==> src/rtl/neat_gene_pkg.sv <==
// Shared gene layout for the crossover/mutate pipeline: field offsets, type encoding, default masks.
// Gene word is {key, type, attr[NUM_ATTR-1..0]} with attr[0] in the least significant bits.
package neat_gene_pkg;

  typedef enum logic {
    GENE_NODE = 1'b0,
    GENE_CONN = 1'b1
  } gene_type_e;

  localparam int DEF_KEY_SZ   = 16;
  localparam int DEF_ATTR_SZ  = 8;
  localparam int DEF_NUM_ATTR = 3;

  localparam logic [DEF_NUM_ATTR*DEF_ATTR_SZ-1:0] DEF_NODE_MASK = {8'h07, 8'h0F, 8'hFF};
  localparam logic [DEF_NUM_ATTR*DEF_ATTR_SZ-1:0] DEF_CONN_MASK = {8'h00, 8'h00, 8'h01};
  localparam logic [DEF_ATTR_SZ-1:0]              DEF_HALF      = 8'h40;

  function automatic int attr_lsb(input int idx, input int attr_sz);
    return idx * attr_sz;
  endfunction

  function automatic int type_pos(input int num_attr, input int attr_sz);
    return num_attr * attr_sz;
  endfunction

  function automatic int key_lsb(input int num_attr, input int attr_sz);
    return num_attr * attr_sz + 1;
  endfunction

endpackage

==> src/rtl/attr_mutate_lane.sv <==
// One attribute lane: replaces the attribute with a masked random value when the select byte wins.
// Purely combinational; no handshake of its own.
module attr_mutate_lane #(
  parameter int ATTR_SZ = 8
) (
  input  logic [ATTR_SZ-1:0] attr_in,
  input  logic [ATTR_SZ-1:0] sel_byte,
  input  logic [ATTR_SZ-1:0] val_byte,
  input  logic [ATTR_SZ-1:0] prob,
  input  logic [ATTR_SZ-1:0] mask,
  output logic [ATTR_SZ-1:0] attr_out,
  output logic               mutated
);

  always_comb begin
    mutated  = (sel_byte < prob);
    attr_out = mutated ? (val_byte & mask) : attr_in;
  end

endmodule

==> src/rtl/gene_xover_mutate_pipe.sv <==
// Gene crossover (stage 1) then per-attribute mutation (stage 2); optional GENE_XOVER_MUTATE_STATS_EN counters.
// Latency 2 cycles from input transfer to out_valid, 1 gene/cycle throughput.
// Backpressure: out_ready stalls both stages combinationally back to in_ready; at most 2 genes held.
module gene_xover_mutate_pipe
  import neat_gene_pkg::*;
#(
  parameter int KEY_SZ   = DEF_KEY_SZ,
  parameter int ATTR_SZ  = DEF_ATTR_SZ,
  parameter int NUM_ATTR = DEF_NUM_ATTR,
  parameter logic [NUM_ATTR*ATTR_SZ-1:0] NODE_MASK = DEF_NODE_MASK,
  parameter logic [NUM_ATTR*ATTR_SZ-1:0] CONN_MASK = DEF_CONN_MASK,
  parameter logic [ATTR_SZ-1:0]          HALF      = DEF_HALF,
  localparam int GENE_W = KEY_SZ + 1 + NUM_ATTR*ATTR_SZ,
  localparam int RAND_W = ATTR_SZ*(1 + 2*NUM_ATTR)
) (
  input  logic              clk,
  input  logic              rst,
  input  logic              in_valid,
  output logic              in_ready,
  input  logic [GENE_W-1:0] gene1,
  input  logic [GENE_W-1:0] gene2,
  input  logic              bias,
  input  logic [ATTR_SZ-1:0] mutation_prob,
  input  logic              in_last,
  input  logic [RAND_W-1:0] rand_in,
  output logic              out_valid,
  input  logic              out_ready,
  output logic [GENE_W-1:0] out_gene,
  output logic              out_last,
  output logic [15:0]       out_idx
`ifdef GENE_XOVER_MUTATE_STATS_EN
  ,
  input  logic              stats_clr,
  output logic [15:0]       xover_cnt,
  output logic [15:0]       mut_cnt
`endif
);

  localparam int ATTR_W   = NUM_ATTR*ATTR_SZ;
  localparam int TYPE_POS = type_pos(NUM_ATTR, ATTR_SZ);
  localparam int KEY_LSB  = key_lsb(NUM_ATTR, ATTR_SZ);
  localparam int MRND_W   = RAND_W - ATTR_SZ;

  logic              s1_valid_q, s1_valid_d;
  logic [GENE_W-1:0] s1_gene_q,  s1_gene_d;
  logic [MRND_W-1:0] s1_rnd_q,   s1_rnd_d;
  logic [ATTR_SZ-1:0] s1_prob_q, s1_prob_d;
  logic              s1_last_q,  s1_last_d;

  logic              out_valid_q, out_valid_d;
  logic [GENE_W-1:0] out_gene_q,  out_gene_d;
  logic              out_last_q,  out_last_d;
  logic [15:0]       out_idx_q,   out_idx_d;

  logic              out_adv, s1_adv, in_xfer, out_xfer, take_gene2;
  logic              s1_is_conn;
  logic [ATTR_W-1:0] mut_attr;
  logic [NUM_ATTR-1:0] mut_hit;

  assign s1_is_conn = (s1_gene_q[TYPE_POS] == GENE_CONN);

  for (genvar i = 0; i < NUM_ATTR; i++) begin : g_lane
    attr_mutate_lane #(.ATTR_SZ(ATTR_SZ)) u_lane (
      .attr_in  (s1_gene_q[attr_lsb(i, ATTR_SZ) +: ATTR_SZ]),
      .sel_byte (s1_rnd_q[(2*i)*ATTR_SZ +: ATTR_SZ]),
      .val_byte (s1_rnd_q[(2*i+1)*ATTR_SZ +: ATTR_SZ]),
      .prob     (s1_prob_q),
      .mask     (s1_is_conn ? CONN_MASK[attr_lsb(i, ATTR_SZ) +: ATTR_SZ]
                            : NODE_MASK[attr_lsb(i, ATTR_SZ) +: ATTR_SZ]),
      .attr_out (mut_attr[attr_lsb(i, ATTR_SZ) +: ATTR_SZ]),
      .mutated  (mut_hit[i])
    );
  end

  always_comb begin
    out_adv  = !out_valid_q || out_ready;
    s1_adv   = !s1_valid_q || out_adv;
    in_xfer  = in_valid && s1_adv;
    out_xfer = out_valid_q && out_ready;
    // Disjoint/excess genes (key mismatch) always inherit from the fitter parent.
    take_gene2 = (gene1[KEY_LSB +: KEY_SZ] == gene2[KEY_LSB +: KEY_SZ]) && !bias
                 && (rand_in[ATTR_SZ-1:0] > HALF);

    s1_valid_d = s1_valid_q;
    s1_gene_d  = s1_gene_q;
    s1_rnd_d   = s1_rnd_q;
    s1_prob_d  = s1_prob_q;
    s1_last_d  = s1_last_q;
    if (s1_adv) s1_valid_d = in_valid;
    if (in_xfer) begin
      s1_gene_d = take_gene2 ? gene2 : gene1;
      s1_rnd_d  = rand_in[RAND_W-1:ATTR_SZ];
      s1_prob_d = mutation_prob;
      s1_last_d = in_last;
    end

    out_valid_d = out_valid_q;
    out_gene_d  = out_gene_q;
    out_last_d  = out_last_q;
    if (out_adv) out_valid_d = s1_valid_q;
    if (out_adv && s1_valid_q) begin
      out_gene_d = {s1_gene_q[GENE_W-1:ATTR_W], mut_attr};
      out_last_d = s1_last_q;
    end

    out_idx_d = out_idx_q;
    if (out_xfer) out_idx_d = out_last_q ? 16'd0 : out_idx_q + 16'd1;
  end

  always_ff @(posedge clk) begin
    if (rst) begin
      s1_valid_q  <= 1'b0;
      s1_gene_q   <= '0;
      s1_rnd_q    <= '0;
      s1_prob_q   <= '0;
      s1_last_q   <= 1'b0;
      out_valid_q <= 1'b0;
      out_gene_q  <= '0;
      out_last_q  <= 1'b0;
      out_idx_q   <= '0;
    end else begin
      s1_valid_q  <= s1_valid_d;
      s1_gene_q   <= s1_gene_d;
      s1_rnd_q    <= s1_rnd_d;
      s1_prob_q   <= s1_prob_d;
      s1_last_q   <= s1_last_d;
      out_valid_q <= out_valid_d;
      out_gene_q  <= out_gene_d;
      out_last_q  <= out_last_d;
      out_idx_q   <= out_idx_d;
    end
  end

  assign in_ready  = s1_adv;
  assign out_valid = out_valid_q;
  assign out_gene  = out_gene_q;
  assign out_last  = out_last_q;
  assign out_idx   = out_idx_q;

`ifdef GENE_XOVER_MUTATE_STATS_EN
  logic        s1_xover_q,  s1_xover_d;
  logic        out_xover_q, out_xover_d;
  logic [3:0]  out_nmut_q,  out_nmut_d;
  logic [3:0]  nmut;
  logic [16:0] mut_sum;
  logic [15:0] xover_cnt_q, xover_cnt_d;
  logic [15:0] mut_cnt_q,   mut_cnt_d;

  always_comb begin
    nmut = '0;
    for (int i = 0; i < NUM_ATTR; i++) nmut = nmut + 4'(mut_hit[i]);

    s1_xover_d  = s1_xover_q;
    out_xover_d = out_xover_q;
    out_nmut_d  = out_nmut_q;
    if (in_xfer) s1_xover_d = take_gene2;
    if (out_adv && s1_valid_q) begin
      out_xover_d = s1_xover_q;
      out_nmut_d  = nmut;
    end

    // Clear takes priority over a same-cycle increment.
    mut_sum     = {1'b0, mut_cnt_q} + 17'(out_nmut_q);
    xover_cnt_d = xover_cnt_q;
    mut_cnt_d   = mut_cnt_q;
    if (stats_clr) begin
      xover_cnt_d = '0;
      mut_cnt_d   = '0;
    end else if (out_xfer) begin
      if (out_xover_q && xover_cnt_q != 16'hFFFF) xover_cnt_d = xover_cnt_q + 16'd1;
      mut_cnt_d = mut_sum[16] ? 16'hFFFF : mut_sum[15:0];
    end
  end

  always_ff @(posedge clk) begin
    if (rst) begin
      s1_xover_q  <= 1'b0;
      out_xover_q <= 1'b0;
      out_nmut_q  <= '0;
      xover_cnt_q <= '0;
      mut_cnt_q   <= '0;
    end else begin
      s1_xover_q  <= s1_xover_d;
      out_xover_q <= out_xover_d;
      out_nmut_q  <= out_nmut_d;
      xover_cnt_q <= xover_cnt_d;
      mut_cnt_q   <= mut_cnt_d;
    end
  end

  assign xover_cnt = xover_cnt_q;
  assign mut_cnt   = mut_cnt_q;
`else
  logic unused_mut_hit;
  assign unused_mut_hit = ^mut_hit;
`endif

endmodule

==> config.mk <==
export PLATFORM = asap7
export DESIGN_NAME = gene_xover_mutate_pipe
export DESIGN_NICKNAME = d
export VERILOG_FILES = /design/src/rtl/neat_gene_pkg.sv /design/src/rtl/attr_mutate_lane.sv /design/src/rtl/gene_xover_mutate_pipe.sv
export SDC_FILE = /design/constraint.sdc
export NUM_CORES = 1
export LEC_CHECK = 0
export BUFFER_PORTS_ARGS = -buffer_cell BUFx4_ASAP7_75t_R
export CORE_MARGIN = 1.5
export CORE_UTILIZATION = 55
export CORNER = TC
export CTS_CLUSTER_SIZE = 25
export DETAILED_ROUTE_END_ITERATION = 8
export PLACE_DENSITY = 0.95
export SLEW_MARGIN = 0
export SYNTH_ARGS = -nofsm -noshare
export SYNTH_HDL_FRONTEND = slang
export SYNTH_SLANG_ARGS = --single-unit
export TNS_END_PERCENT = 30
==> constraint.sdc <==
# times in ps, capacitances in fF
create_clock -name clk -period 370 [get_ports clk]
set_input_delay 37 -clock clk [delete_from_list [all_inputs] [get_ports clk]]
set_output_delay 37 -clock clk [all_outputs]
set_load 5 [all_outputs]
* Word-level counts from Yosys, hierarchy flattened *
Cells that the tools add are included.

word-level totals
  bits in registers = 158
  input port bits = 152
  output and inout port bits = 60
  logic and storage cells = 36

cells by class
  add/sub/neg operators = 1
  magnitude comparators = 4
  eq/ne operators = 1
  muxes and demuxes = 8
  bitwise logic cells = 3
  reductions and logical operators = 10

operator list
  kind                                                           count
  2-to-1 mux 41 bit                                              1
  2-to-1 mux 8 bit                                               4
  < comparator 8 bit                                             3
  adder 16 x 1 -> 16 bit, second input constant                  1
  == test 16 bit                                                 1
  2-to-1 mux 16 bit                                              1
  AND 8 x 3 -> 8 bit                                             1
  AND 8 x 4 -> 8 bit                                             1
  AND 8 bit                                                      1
  greater-than comparator 8 x 7 -> 1 bit, second input constant  1
  logical AND 1 bit                                              5
  2-to-1 mux 4 bit                                               1
  logical NOT 1 bit                                              3
  2-to-1 mux 3 bit                                               1
  logical OR 1 bit                                               2

* Depth between registers and ports, before layout *
Gate-level depths: netlist of the first run.

  word-level depth = 4
  gate-level depth with buffers = 8
  depth with buffers taken out = 6

* Hierarchy *
Synthesis of the first run repeated with hierarchy kept, for this count alone.

unflattened totals
  cells, all modules = 903
  area, all modules = 113.986 um^2

modules (own cells, without submodules)
  module                  instances  cells an instance  area each (um^2)  seq. area each (um^2)
  gene_xover_mutate_pipe  1          765                99.071            46.073
  attr_mutate_lane        3          46                 4.972             0.000

* Least setup slack after synthesis of the first run *
OpenSTA, ideal clock, no wires.

  path kind = register to register
  from = reg out_idx_q[1], in the netlist out_idx[1]
  to = reg out_idx_q[15], in the netlist out_idx[15]
  setup time = 17.2 ps
  arrival time = 296.2 ps
  data required time = 352.8 ps
  slack = 56.6 ps
  stages on the path, launching flop included = 8
  path buffers = 1
  period minus slack after synthesis = 313.4 ps
  path through = DFFHQNx1 OR2x2 OR5x1 BUFx2 OR3x1 OR3x1 XNOR2x2 AND2x2

between the ends
  cells in the longest elaborated chain, start to end = 2

RTL lines
  item                      RTL line                       RTL
  start: declaration        gene_xover_mutate_pipe.sv:53   logic [15:0] out_idx_q, out_idx_d;
  start signal: assignment  gene_xover_mutate_pipe.sv:130  out_idx_q <= out_idx_d;
  adder 16 x 1 -> 16 bit    gene_xover_mutate_pipe.sv:107  if (out_xfer) out_idx_d = out_last_q ? 16'd0 : out_idx_q + 16'd1;
  2-to-1 mux 16 bit         gene_xover_mutate_pipe.sv:107

Every way passes these cells.
A chain may end at the register's enable or synchronous reset.

* Worst setup path after layout of the first run *
  from = reg out_valid_q, in the netlist out_valid
  to = out in_ready

between the ends
  cells in the longest elaborated chain, start to end = 3

RTL lines
  item                      RTL line                       RTL
  start: declaration        gene_xover_mutate_pipe.sv:50   logic out_valid_q, out_valid_d;
  start signal: assignment  gene_xover_mutate_pipe.sv:127  out_valid_q <= out_valid_d;
  logical NOT 1 bit         gene_xover_mutate_pipe.sv:76   out_adv = !out_valid_q || out_ready;
  logical OR 1 bit          gene_xover_mutate_pipe.sv:76
  logical OR 1 bit          gene_xover_mutate_pipe.sv:77   s1_adv = !s1_valid_q || out_adv;
  end: declaration          gene_xover_mutate_pipe.sv:19   output logic in_ready,

Every way passes these cells.

==> reports/metrics.csv, run 1 <==
metric;value;unit
synth.avg_cell_area;0.130;sq um
cts_post_setup_buffers_inserted;0;
setup_viol;0;
path_cells;OR3x1 -> BUFx3 -> BUFx4;
drt-m2-wl;896;um
ios;212;
start_util;55.9;%
worst-path-buf-inv;2;
crit_path_top_delay_cell;DFFHQNx1;
worst_ir_drop_vdd;3.96;mV
cts_buffers;17;
reg2reg_from;s1_prob_q[7]$_SDFFE_PP0P_;
slowest_delay;70;ps
die_y;17.0;um
hold_depth;3;
die_w;17.0;um
regToRegEndpoint;out_gene[0]$_SDFFE_PP0P_;
critPathKind;flip-flop to output port;
place_area;127;sq um
power_density;9080;mW/mm^2
first_pass_iters;4;
synthArstFlopShare;0;%
grt_pass1_vias;8097;
synth_area_leaders;DFFHQNx1, OA211x2, INVx1;
hpwlAfterDp;1770;um
synth_seq_cells;149;
grt.total_usage;10.7;%
drive_gt1_share;54.3;%
startpoint_type;flip-flop;
rows;51;
route.vias.total;8763;
cts.sinks;149;
fmax;2.99;GHz
yosysTopAreaCell;DFFHQNx1;
arrival;298;ps
synthTopCellsByCount;DFFHQNx1, INVx1, OA211x2;
r2r_slack;52;ps
maxCapViolations;0;
syn_nets;977;
final_area;139;sq um
wl_per_cell;2.22;um
drt-initial-drc-count;229;
coreArea;192;sq um
dieArea;288;sq um
period_share;90.4;%
yosysWarnings;1;
relSlewSlack;59.6;%
postCtsHoldBufs;70;
critPathCaptureType;output port;
hold_violations;0;
yosysSeqAreaShare;40.5;%
cts_resized;0;
grt.overflow.total;0;
antenna_left;0;
status;finished clean;
r2r_cells;5;
hold_path_class;primary input to flip-flop;
layout.nets;1226;
yosys.area.top_type_share;40.5;%
cts_max_level;4;
final.min_clock_period;335;ps
portBuffers;202;
yosysMostFrequentCell;DFFHQNx1;
drc_errors;0;
cts_buffer_depth;2;
clock_skew;6.52;ps
hp-start;gene2[17];
p_leak;0.131;uW
vias_per_cell;7.37;
syn_area;107;sq um
cts-root-buf;BUFx4;
cp.required;333;ps
routed-wl-m3;1290;um
ys.flop_type;DFFHQNx1;
grt_max_degree;104;
clock_latency;85;ps
tightest_slew;129;ps
grt_pass1_wl;3960;um
diodes;0;
cp_max_fo;25;
critical-path-top-delay-family;buffers and inverters;
setup_tns;0;ps
maxSlewViolCount;0;
gp_congestion;0.560;
wl;2640;um
clkTransAtPathRegs;16;ps
area_growth;30.0;%
m4_length;271;um
ys_types;31;
cts_tree;built;
hold_path_end;s1_gene_q[17]$_SDFFE_PP0P_;
rsz0062_at_grt;no;
synth_cells;825;
==> worst max-delay path by stage <==
stage | from | end | cells past startpoint
final | out_valid$_SDFFE_PP0P_ | in_ready | 3
after global routing | out_valid$_SDFFE_PP0P_ | in_ready | 3
after CTS | out_valid$_SDFFE_PP0P_ | in_ready | 3
after detailed placement | gene1[32] | s1_gene_q[9]$_SDFFE_PP0P_ | 8
after global placement | gene1[32] | s1_gene_q[24]$_SDFFE_PP0P_ | 8
after floorplan | out_idx[1]$_SDFFE_PP0P_ | out_idx[15]$_SDFFE_PP0P_ | 7
==> layout make-up <==
class | instances | area (sq um)
fillers | 822 | 52.5
well taps | 102 | 2.97
multi-input cells | 481 | 53.0
inverters | 123 | 5.41
clock buffers | 23 | 4.71
flip-flops and latches | 149 | 43.4
clock inverters | 9 | 1.36
repair buffers | 302 | 28.5
==> cell usage in the layout (no fill, tap or decap), types with 14 or more instances in the layout <==
master,count
AND3x1,58
OA211x2,119
AO221x2,20
INVx1,122
DFFHQNx1,149
AND2x2,26
XNOR2x2,19
AOI211x1,14
OA21x2,49
BUFx10,16
AO21x1,40
NAND2x1,61
AO221x1,15
BUFx2,89
BUFx4,203
==> where the power goes <==
part / switching [uW] / internal, uW
sequential: 20.0 / 512
combinational: 110 / 139
clock: 206 / 277
total: 337 / 928
==> layer usage <==
metal / vias to the layer above / GRT usage [%]
M1: 3364 / -
M2: 4527 / 22.7
M3: 697 / 21.6
M4: 173 / 3.38
M5: 2 / 4.33
M6: 0 / 0
M7: - / 0
==> metrics by stage <==
stage	power [uW]	utilization [%]	instances	setup slack (ps)	hold slack [ps]
6_report	1270	72.7	1189	35.3	5.57
5_1_grt	1290	72.7	1189	24.5	0.954
4_1_cts	1260	71.9	1170	32.8	0.596
3_5_place_dp	777	66.1	1068	31.8	66.3
3_3_place_gp	774	66.1	1068	35.5	65.8
2_1_floorplan	708	-	825	56.6	56.4
==> registers in the layout, summed over array words and instances (netlist names) <==
name,cells
s1_last_q,1
s1_prob_q,8
out_gene,41
s1_rnd_q,39
s1_gene_q,41
s1_valid_q,1
out_idx,16
out_last,1
out_valid,1
==> tightest hold or removal path: cells and delay by family <==
family                 cells  cell delay, ps
AO/OA/AOI/OAI              1              27
buffers and inverters      1              22
AND/OR/NAND/NOR            1              15
==> logic make-up (layout without fill, tap and decap cells) <==
logic type / count (synthesis) / count (layout) / share of synthesized area (%)
DFF: 149 / 149 / 40.5
AOI/OAI and AO/OA: 268 / 268 / 29.7
and+or+nand+nor: 181 / 181 / 15.0
xor gates and xnor gates: 29 / 29 / 4.36
buffers and inverters: 195 / 457 / 10.1
adders and majority gates: 3 / 3 / 0.367
(Power assumes the default switching activity.)
==> run 2: changes to the inputs <==
--- a/config.mk
+++ b/config.mk
@@ -5,13 +5,14 @@
 export SDC_FILE = /design/constraint.sdc
 export NUM_CORES = 1
 export LEC_CHECK = 0
+export ABC_AREA = 1
 export BUFFER_PORTS_ARGS = -buffer_cell BUFx4_ASAP7_75t_R
 export CORE_MARGIN = 1.5
 export CORE_UTILIZATION = 55
 export CORNER = TC
 export CTS_CLUSTER_SIZE = 25
 export DETAILED_ROUTE_END_ITERATION = 8
-export PLACE_DENSITY = 0.95
+export PLACE_DENSITY = 0.94
 export SLEW_MARGIN = 0
 export SYNTH_ARGS = -nofsm -noshare
 export SYNTH_HDL_FRONTEND = slang
==> run 2 against run 1 <==
Core utilization increased by 1.4 points. Sequential power up 2%. Total power up 10%. Sequential cell count unchanged. Clock skew fell by 1.4 ps. Non-clock buffer count increased by 55. Sequential share of layout area shrank 3.1 points.
==> reports/metrics.csv, run 2 <==
metric;value;unit
status;finished clean;
area_growth;31.3;%
synth_seq_cells;149;
hold_depth;4;
startpoint_type;flip-flop;
yosysSeqAreaShare;36.8;%
cts.sinks;149;
cts_max_level;4;
multiInputGateArea;63.3;sq um
cts-root-buf;BUFx4;
cts_buffer_depth;2;
clock_skew;5.13;ps
portBuffers;202;
setup_viol;0;
nFillCells;861;
cts_resized;0;
final_cell_mix;BUFx4, DFFHQNx1, BUFx2;
clkTransAtPathRegs;16;ps
vias_per_cell;6.71;
final.min_clock_period;326;ps
path_cells;NOR2x1 -> AND2x2 -> INVx3 -> NAND2x2 -> BUFx10 -> AO21x1 -> AOI21x1 -> BUFx2;
maxUsedRoutingLayer;M5;
setup_tns;0;ps
relSlewSlack;34.4;%
start_util;56.4;%
gp_congestion;0.563;
yosysTopAreaCell;DFFHQNx1;
grt.total_usage;10.9;%
synth_cells;923;
cp.required;439;ps
critPathCaptureType;flip-flop;
ios;212;
m4_length;284;um
drt-m2-wl;924;um
antenna_left;0;
wl_per_cell;2.04;um
ys.flop_type;DFFHQNx1;
dieArea;312;sq um
power_density;9000;mW/mm^2
rows;53;
seq_area;43.4;sq um
synth_area_leaders;DFFHQNx1, AOI21x1, NAND2x1;
cts_tree;built;
period_share;88.1;%
cp_num_cells;8;
slowest_delay;66;ps
cts_buffers;17;
route.vias.total;9129;
wl;2770;um
yosysMostFrequentCell;DFFHQNx1;
tightest_slew;210;ps
arrival;395;ps
routed-wl-m3;1400;um
die_w;17.7;um
grt_pass1_vias;8916;
grt_pass1_wl;4380;um
p_leak;0.135;uW
mostFrequentLayoutCell;BUFx4;
coreArea;209;sq um
hold_violations;0;
r2r_cells;8;
ys_types;39;
yosysWarnings;1;
cts_post_setup_buffers_inserted;0;
hold_path_class;primary input to flip-flop;
critPathKind;flip-flop to flip-flop;
cp_max_fo;76;
worst-path-buf-inv;3;
drive_gt1_share;42.4;%
grt.overflow.total;0;
drc_errors;0;
die_y;17.7;um
fmax;3.07;GHz
worst_ir_drop_vdd;4.19;mV
diodes;0;
yosys.area.top_type_share;36.8;%
layout.nets;1393;
rsz0062_at_grt;no;
maxCapViolations;0;
grt_max_degree;77;
critical-path-top-delay-family;simple AND/OR/NAND/NOR gates;
hpwlAfterDp;1880;um
layoutNonFillerInstCount;1360;
syn_area;118;sq um
clock_latency;83;ps
synth.avg_cell_area;0.128;sq um
drt-initial-drc-count;190;
dp.cells;1186;
first_pass_iters;4;
synthTopCellsByCount;DFFHQNx1, NAND2x1, INVx1;
maxSlewViolCount;0;
crit_path_top_delay_cell;DFFHQNx1;
syn_nets;1075;
synthArstFlopShare;0;%
## run 2: report_power, final
part | total (uW) | internal, uW | switching (uW)
Clock | 548 | 355 | 193
Combinational | 306 | 153 | 153
Sequential | 542 | 514 | 27.7
Total | 1400 | 1020 | 373
## run 2: worst register-to-register path, stage delays in order, from the launching register on
cell and delay (ps):
DFFHQNx1 66, NOR2x1 27, AND2x2 30, INVx3 10, NAND2x2 12, BUFx10 34, AO21x1 99, AOI21x1 15
BUFx2 20
## run 2: path summary, 6_finish.rpt
| check | from | end | slack (ps) |
|---|---|---|---|
| hold reg to reg | out_gene[27]$_SDFFE_PP0P_ | out_gene[27]$_SDFFE_PP0P_ | 53 |
| setup / recovery | out_valid$_SDFFE_PP0P_ | s1_gene_q[3]$_SDFFE_PP0P_ | 44 |
| hold / removal | gene2[8] | s1_gene_q[8]$_SDFFE_PP0P_ | 6 |
| setup reg to reg | out_valid$_SDFFE_PP0P_ | s1_gene_q[3]$_SDFFE_PP0P_ | 44 |
## run 2: kinds of logic after synthesis
| group | synth area share (%) |
|---|---|
| adders and majority gates | 0.346 |
| xor gates and xnor gates | 2.86 |
| buffers and inverters | 9.58 |
| AOI/OAI and AO/OA | 27.0 |
| and+or+nand+nor | 23.4 |
| DFF | 36.8 |
## run 2: per-stage QoR
step	utilization (%)	hold WS [ps]	instance area (sq um)	power [uW]	setup slack (ps)
after detailed placement	65.9	53.0	138	831	46.4
after global placement	65.9	52.7	138	827	50.5
after global routing	74.0	1.49	155	1430	35.4
final	74.0	6.00	155	1400	43.9
after floorplan	-	45.5	118	755	110
after CTS	74.0	2.57	155	1400	48.8
## run 2: final cells by class
| class | count | share of cell area [%] |
|---|---|---|
| tap | 106 | 1.99 |
| timing repair buffer | 357 | 21.0 |
| clock inverter | 4 | 0.386 |
| sequential | 149 | 28.0 |
| clock buffer | 28 | 3.97 |
| inverter | 130 | 3.82 |
| multi-input combinational | 586 | 40.8 |
## run 2: per-layer routing
metal  vias up  track usage, %
M2        4809            22.2
M4         138            3.78
M3         540            23.1
M1        3642               -
M6           0               0
M7           -               0
M5           0            4.11
## run 2: repair_timing
| item | in CTS | in global routing |
|---|---|---|
| endpoints found under the hold margin | 93 | 0 |
| hold buffers | 142 | 0 |
| endpoints found under the setup margin | 0 | 0 |
==> run 3: changes to the inputs <==
--- a/config.mk
+++ b/config.mk
@@ -6,13 +6,12 @@
 export NUM_CORES = 1
 export LEC_CHECK = 0
 export ABC_AREA = 1
-export BUFFER_PORTS_ARGS = -buffer_cell BUFx4_ASAP7_75t_R
-export CORE_MARGIN = 1.5
-export CORE_UTILIZATION = 55
+export CORE_UTILIZATION = 60
 export CORNER = TC
 export CTS_CLUSTER_SIZE = 25
 export DETAILED_ROUTE_END_ITERATION = 8
-export PLACE_DENSITY = 0.94
+export DONT_BUFFER_PORTS = 1
+export PLACE_DENSITY = 0.9
 export SLEW_MARGIN = 0
 export SYNTH_ARGS = -nofsm -noshare
 export SYNTH_HDL_FRONTEND = slang
==> run 3 against run 2 <==
Routed wire length increased by 1.4%. Hold slack got worse by 2.5 ps. Cell count decreased by 4.3%. Clock power decreased by 10%. Die area decreased by 18%. Critical path type unchanged. Clock skew increased by 0.42 ps. Global-route usage increased by 0.93 points. Maximum frequency decreased by 0.48%. Critical path depth increased by 1. Sequential cell count unchanged. Sequential share of layout area increased by 2.1 points. Non-clock buffer count decreased by 54.
==> reports/metrics.csv, run 3 (same netlist as run 2, synthesis figures left out) <==
metric;value;unit
status;finished clean;
relSlewSlack;12.6;%
power;1310;uW
r2r_slack;42;ps
p_leak;0.119;uW
dieArea;257;sq um
setup_viol;0;
rows;51;
cp_max_fo;54;
path_cells;NOR2x1 -> AND2x2 -> INVx3 -> NAND2x2 -> BUFx6f -> AOI21x1 -> BUFx2 -> AOI21x1 -> BUFx2;
cts_buffer_depth;2;
cts_resized;0;
startpoint_type;flip-flop;
grt_busiest_layer;M2;
slowest_delay;66;ps
final.min_clock_period;328;ps
coreArea;193;sq um
cp-startpoint;out_valid$_SDFFE_PP0P_;
hpwlAfterDp;1620;um
m4_usage;4.20;%
drt-initial-drc-count;201;
mostFrequentLayoutCell;BUFx2;
maxCapViolations;0;
gp_congestion;0.571;
cts_tree;built;
nFillCells;764;
clock_latency;84;ps
cts_buffers;17;
wl_per_cell;2.16;um
clock_skew;5.55;ps
wl;2810;um
critical_path.endpoint;s1_gene_q[12]$_SDFFE_PP0P_;
critPathCaptureType;flip-flop;
route.vias.total;9118;
hold_violations;0;
critical-path-top-delay-family;buffers and inverters;
power_density;9060;mW/mm^2
grt_max_degree;97;
die_y;16.0;um
vias_per_cell;7.00;
period_share;88.6;%
tightest_slew;280;ps
worst-path-buf-inv;4;
die_w;16.0;um
ios;212;
antenna_left;0;
cp_num_cells;9;
final_cell_mix;BUFx2, DFFHQNx1, NAND2x1;
start_util;61.3;%
grt_pass1_wl;4010;um
arrival;398;ps
cts_max_level;4;
area_growth;22.3;%
cp.required;441;ps
use_m2;25.4;%
cts-root-buf;BUFx4;
first_pass_iters;4;
worst_ir_drop_vdd;4.07;mV
grt.total_usage;11.9;%
regToRegEndpoint;s1_gene_q[12]$_SDFFE_PP0P_;
cts_post_setup_buffers_inserted;0;
use_m3;24.1;%
reg2reg_from;out_valid$_SDFFE_PP0P_;
hold_path_class;primary input to flip-flop;
crit_path_top_delay_cell;DFFHQNx1;
critPathKind;flip-flop to flip-flop;
portBuffers;0;
postCtsHoldBufs;203;
layout.nets;1339;
drc_errors;0;
clkTransAtPathRegs;17;ps
rsz0062_at_grt;no;
cts.sinks;149;
grt_pass1_vias;8301;
r2r_cells;9;
maxSlewViolCount;0;
grt.overflow.total;0;
fmax;3.05;GHz
drive_gt1_share;39.8;%
setup_tns;0;ps
diodes;0;
run 3: cell count changes in the layout (fill, tap and decap cells not counted), sizes merged:
cell / previous run / this run
BUF: 385 / 326
INV: 133 / 137
CKINVDC: 1 / 2
run 3: per-layer routing:
metal  up-vias  share of wire, %  wire length (um)
M7           -                 0                 0
M6           0                 0                 0
M5           0               4.7               133
M4         134                11               323
M3         692                51              1440
M2        4758                33               918
M1        3534                 -                 -
run 3: how the worst min path moves through the flow:
| stage | start | end | slack, ps | depth (start not counted) |
|---|---|---|---|---|
| 2_1_floorplan | gene1[0] | s1_gene_q[0]$_SDFFE_PP0P_ | 46 | 2 |
| 3_3_place_gp | rst | out_gene[17]$_SDFFE_PP0P_ | 45 | 1 |
| 3_5_place_dp | gene1[17] | s1_gene_q[17]$_SDFFE_PP0P_ | 46 | 2 |
| 4_1_cts | rand_in[48] | s1_rnd_q[40]$_SDFFE_PP0P_ | -32 | 1 |
| 5_1_grt | rand_in[41] | s1_rnd_q[33]$_SDFFE_PP0P_ | -0.4 | 3 |
| 6_report | rand_in[41] | s1_rnd_q[33]$_SDFFE_PP0P_ | 4 | 3 |
run 3: metrics by stage:
step,worst slack [ps],util (%),cell area [sq um],hold WS [ps],cells
floorplan,110,-,118,45.5,923
global placement,58.0,60.8,117,45.0,978
detailed placement,55.1,60.8,117,46.3,978
CTS,54.5,71.6,138,-32.1,1213
global route,32.7,75.0,144,-0.387,1302
finish,42.4,75.0,144,3.53,1302
run 3: cell type report:
cell class	instances	area, sq um	area share [%]
multi-input cells	586	63.3	43.8
flip-flops and latches	149	43.4	30.1
repair buffers	303	22.7	15.7
inverters	130	5.92	4.10
clock buffers	23	4.80	3.32
well taps	102	2.97	2.06
clock inverters	9	1.34	0.929
run 3: worst min-delay path: cells and delay by family:
| kind | cells | cell delay [ps] |
|---|---|---|
| buffers and inverters | 2 | 34 |
| AO/OA/AOI/OAI | 1 | 29 |
run 3: power by group:
group / total, uW / internal, uW / switching, uW
combinational: 273 / 124 / 148
sequential: 542 / 514 / 28.5
clock: 493 / 285 / 208
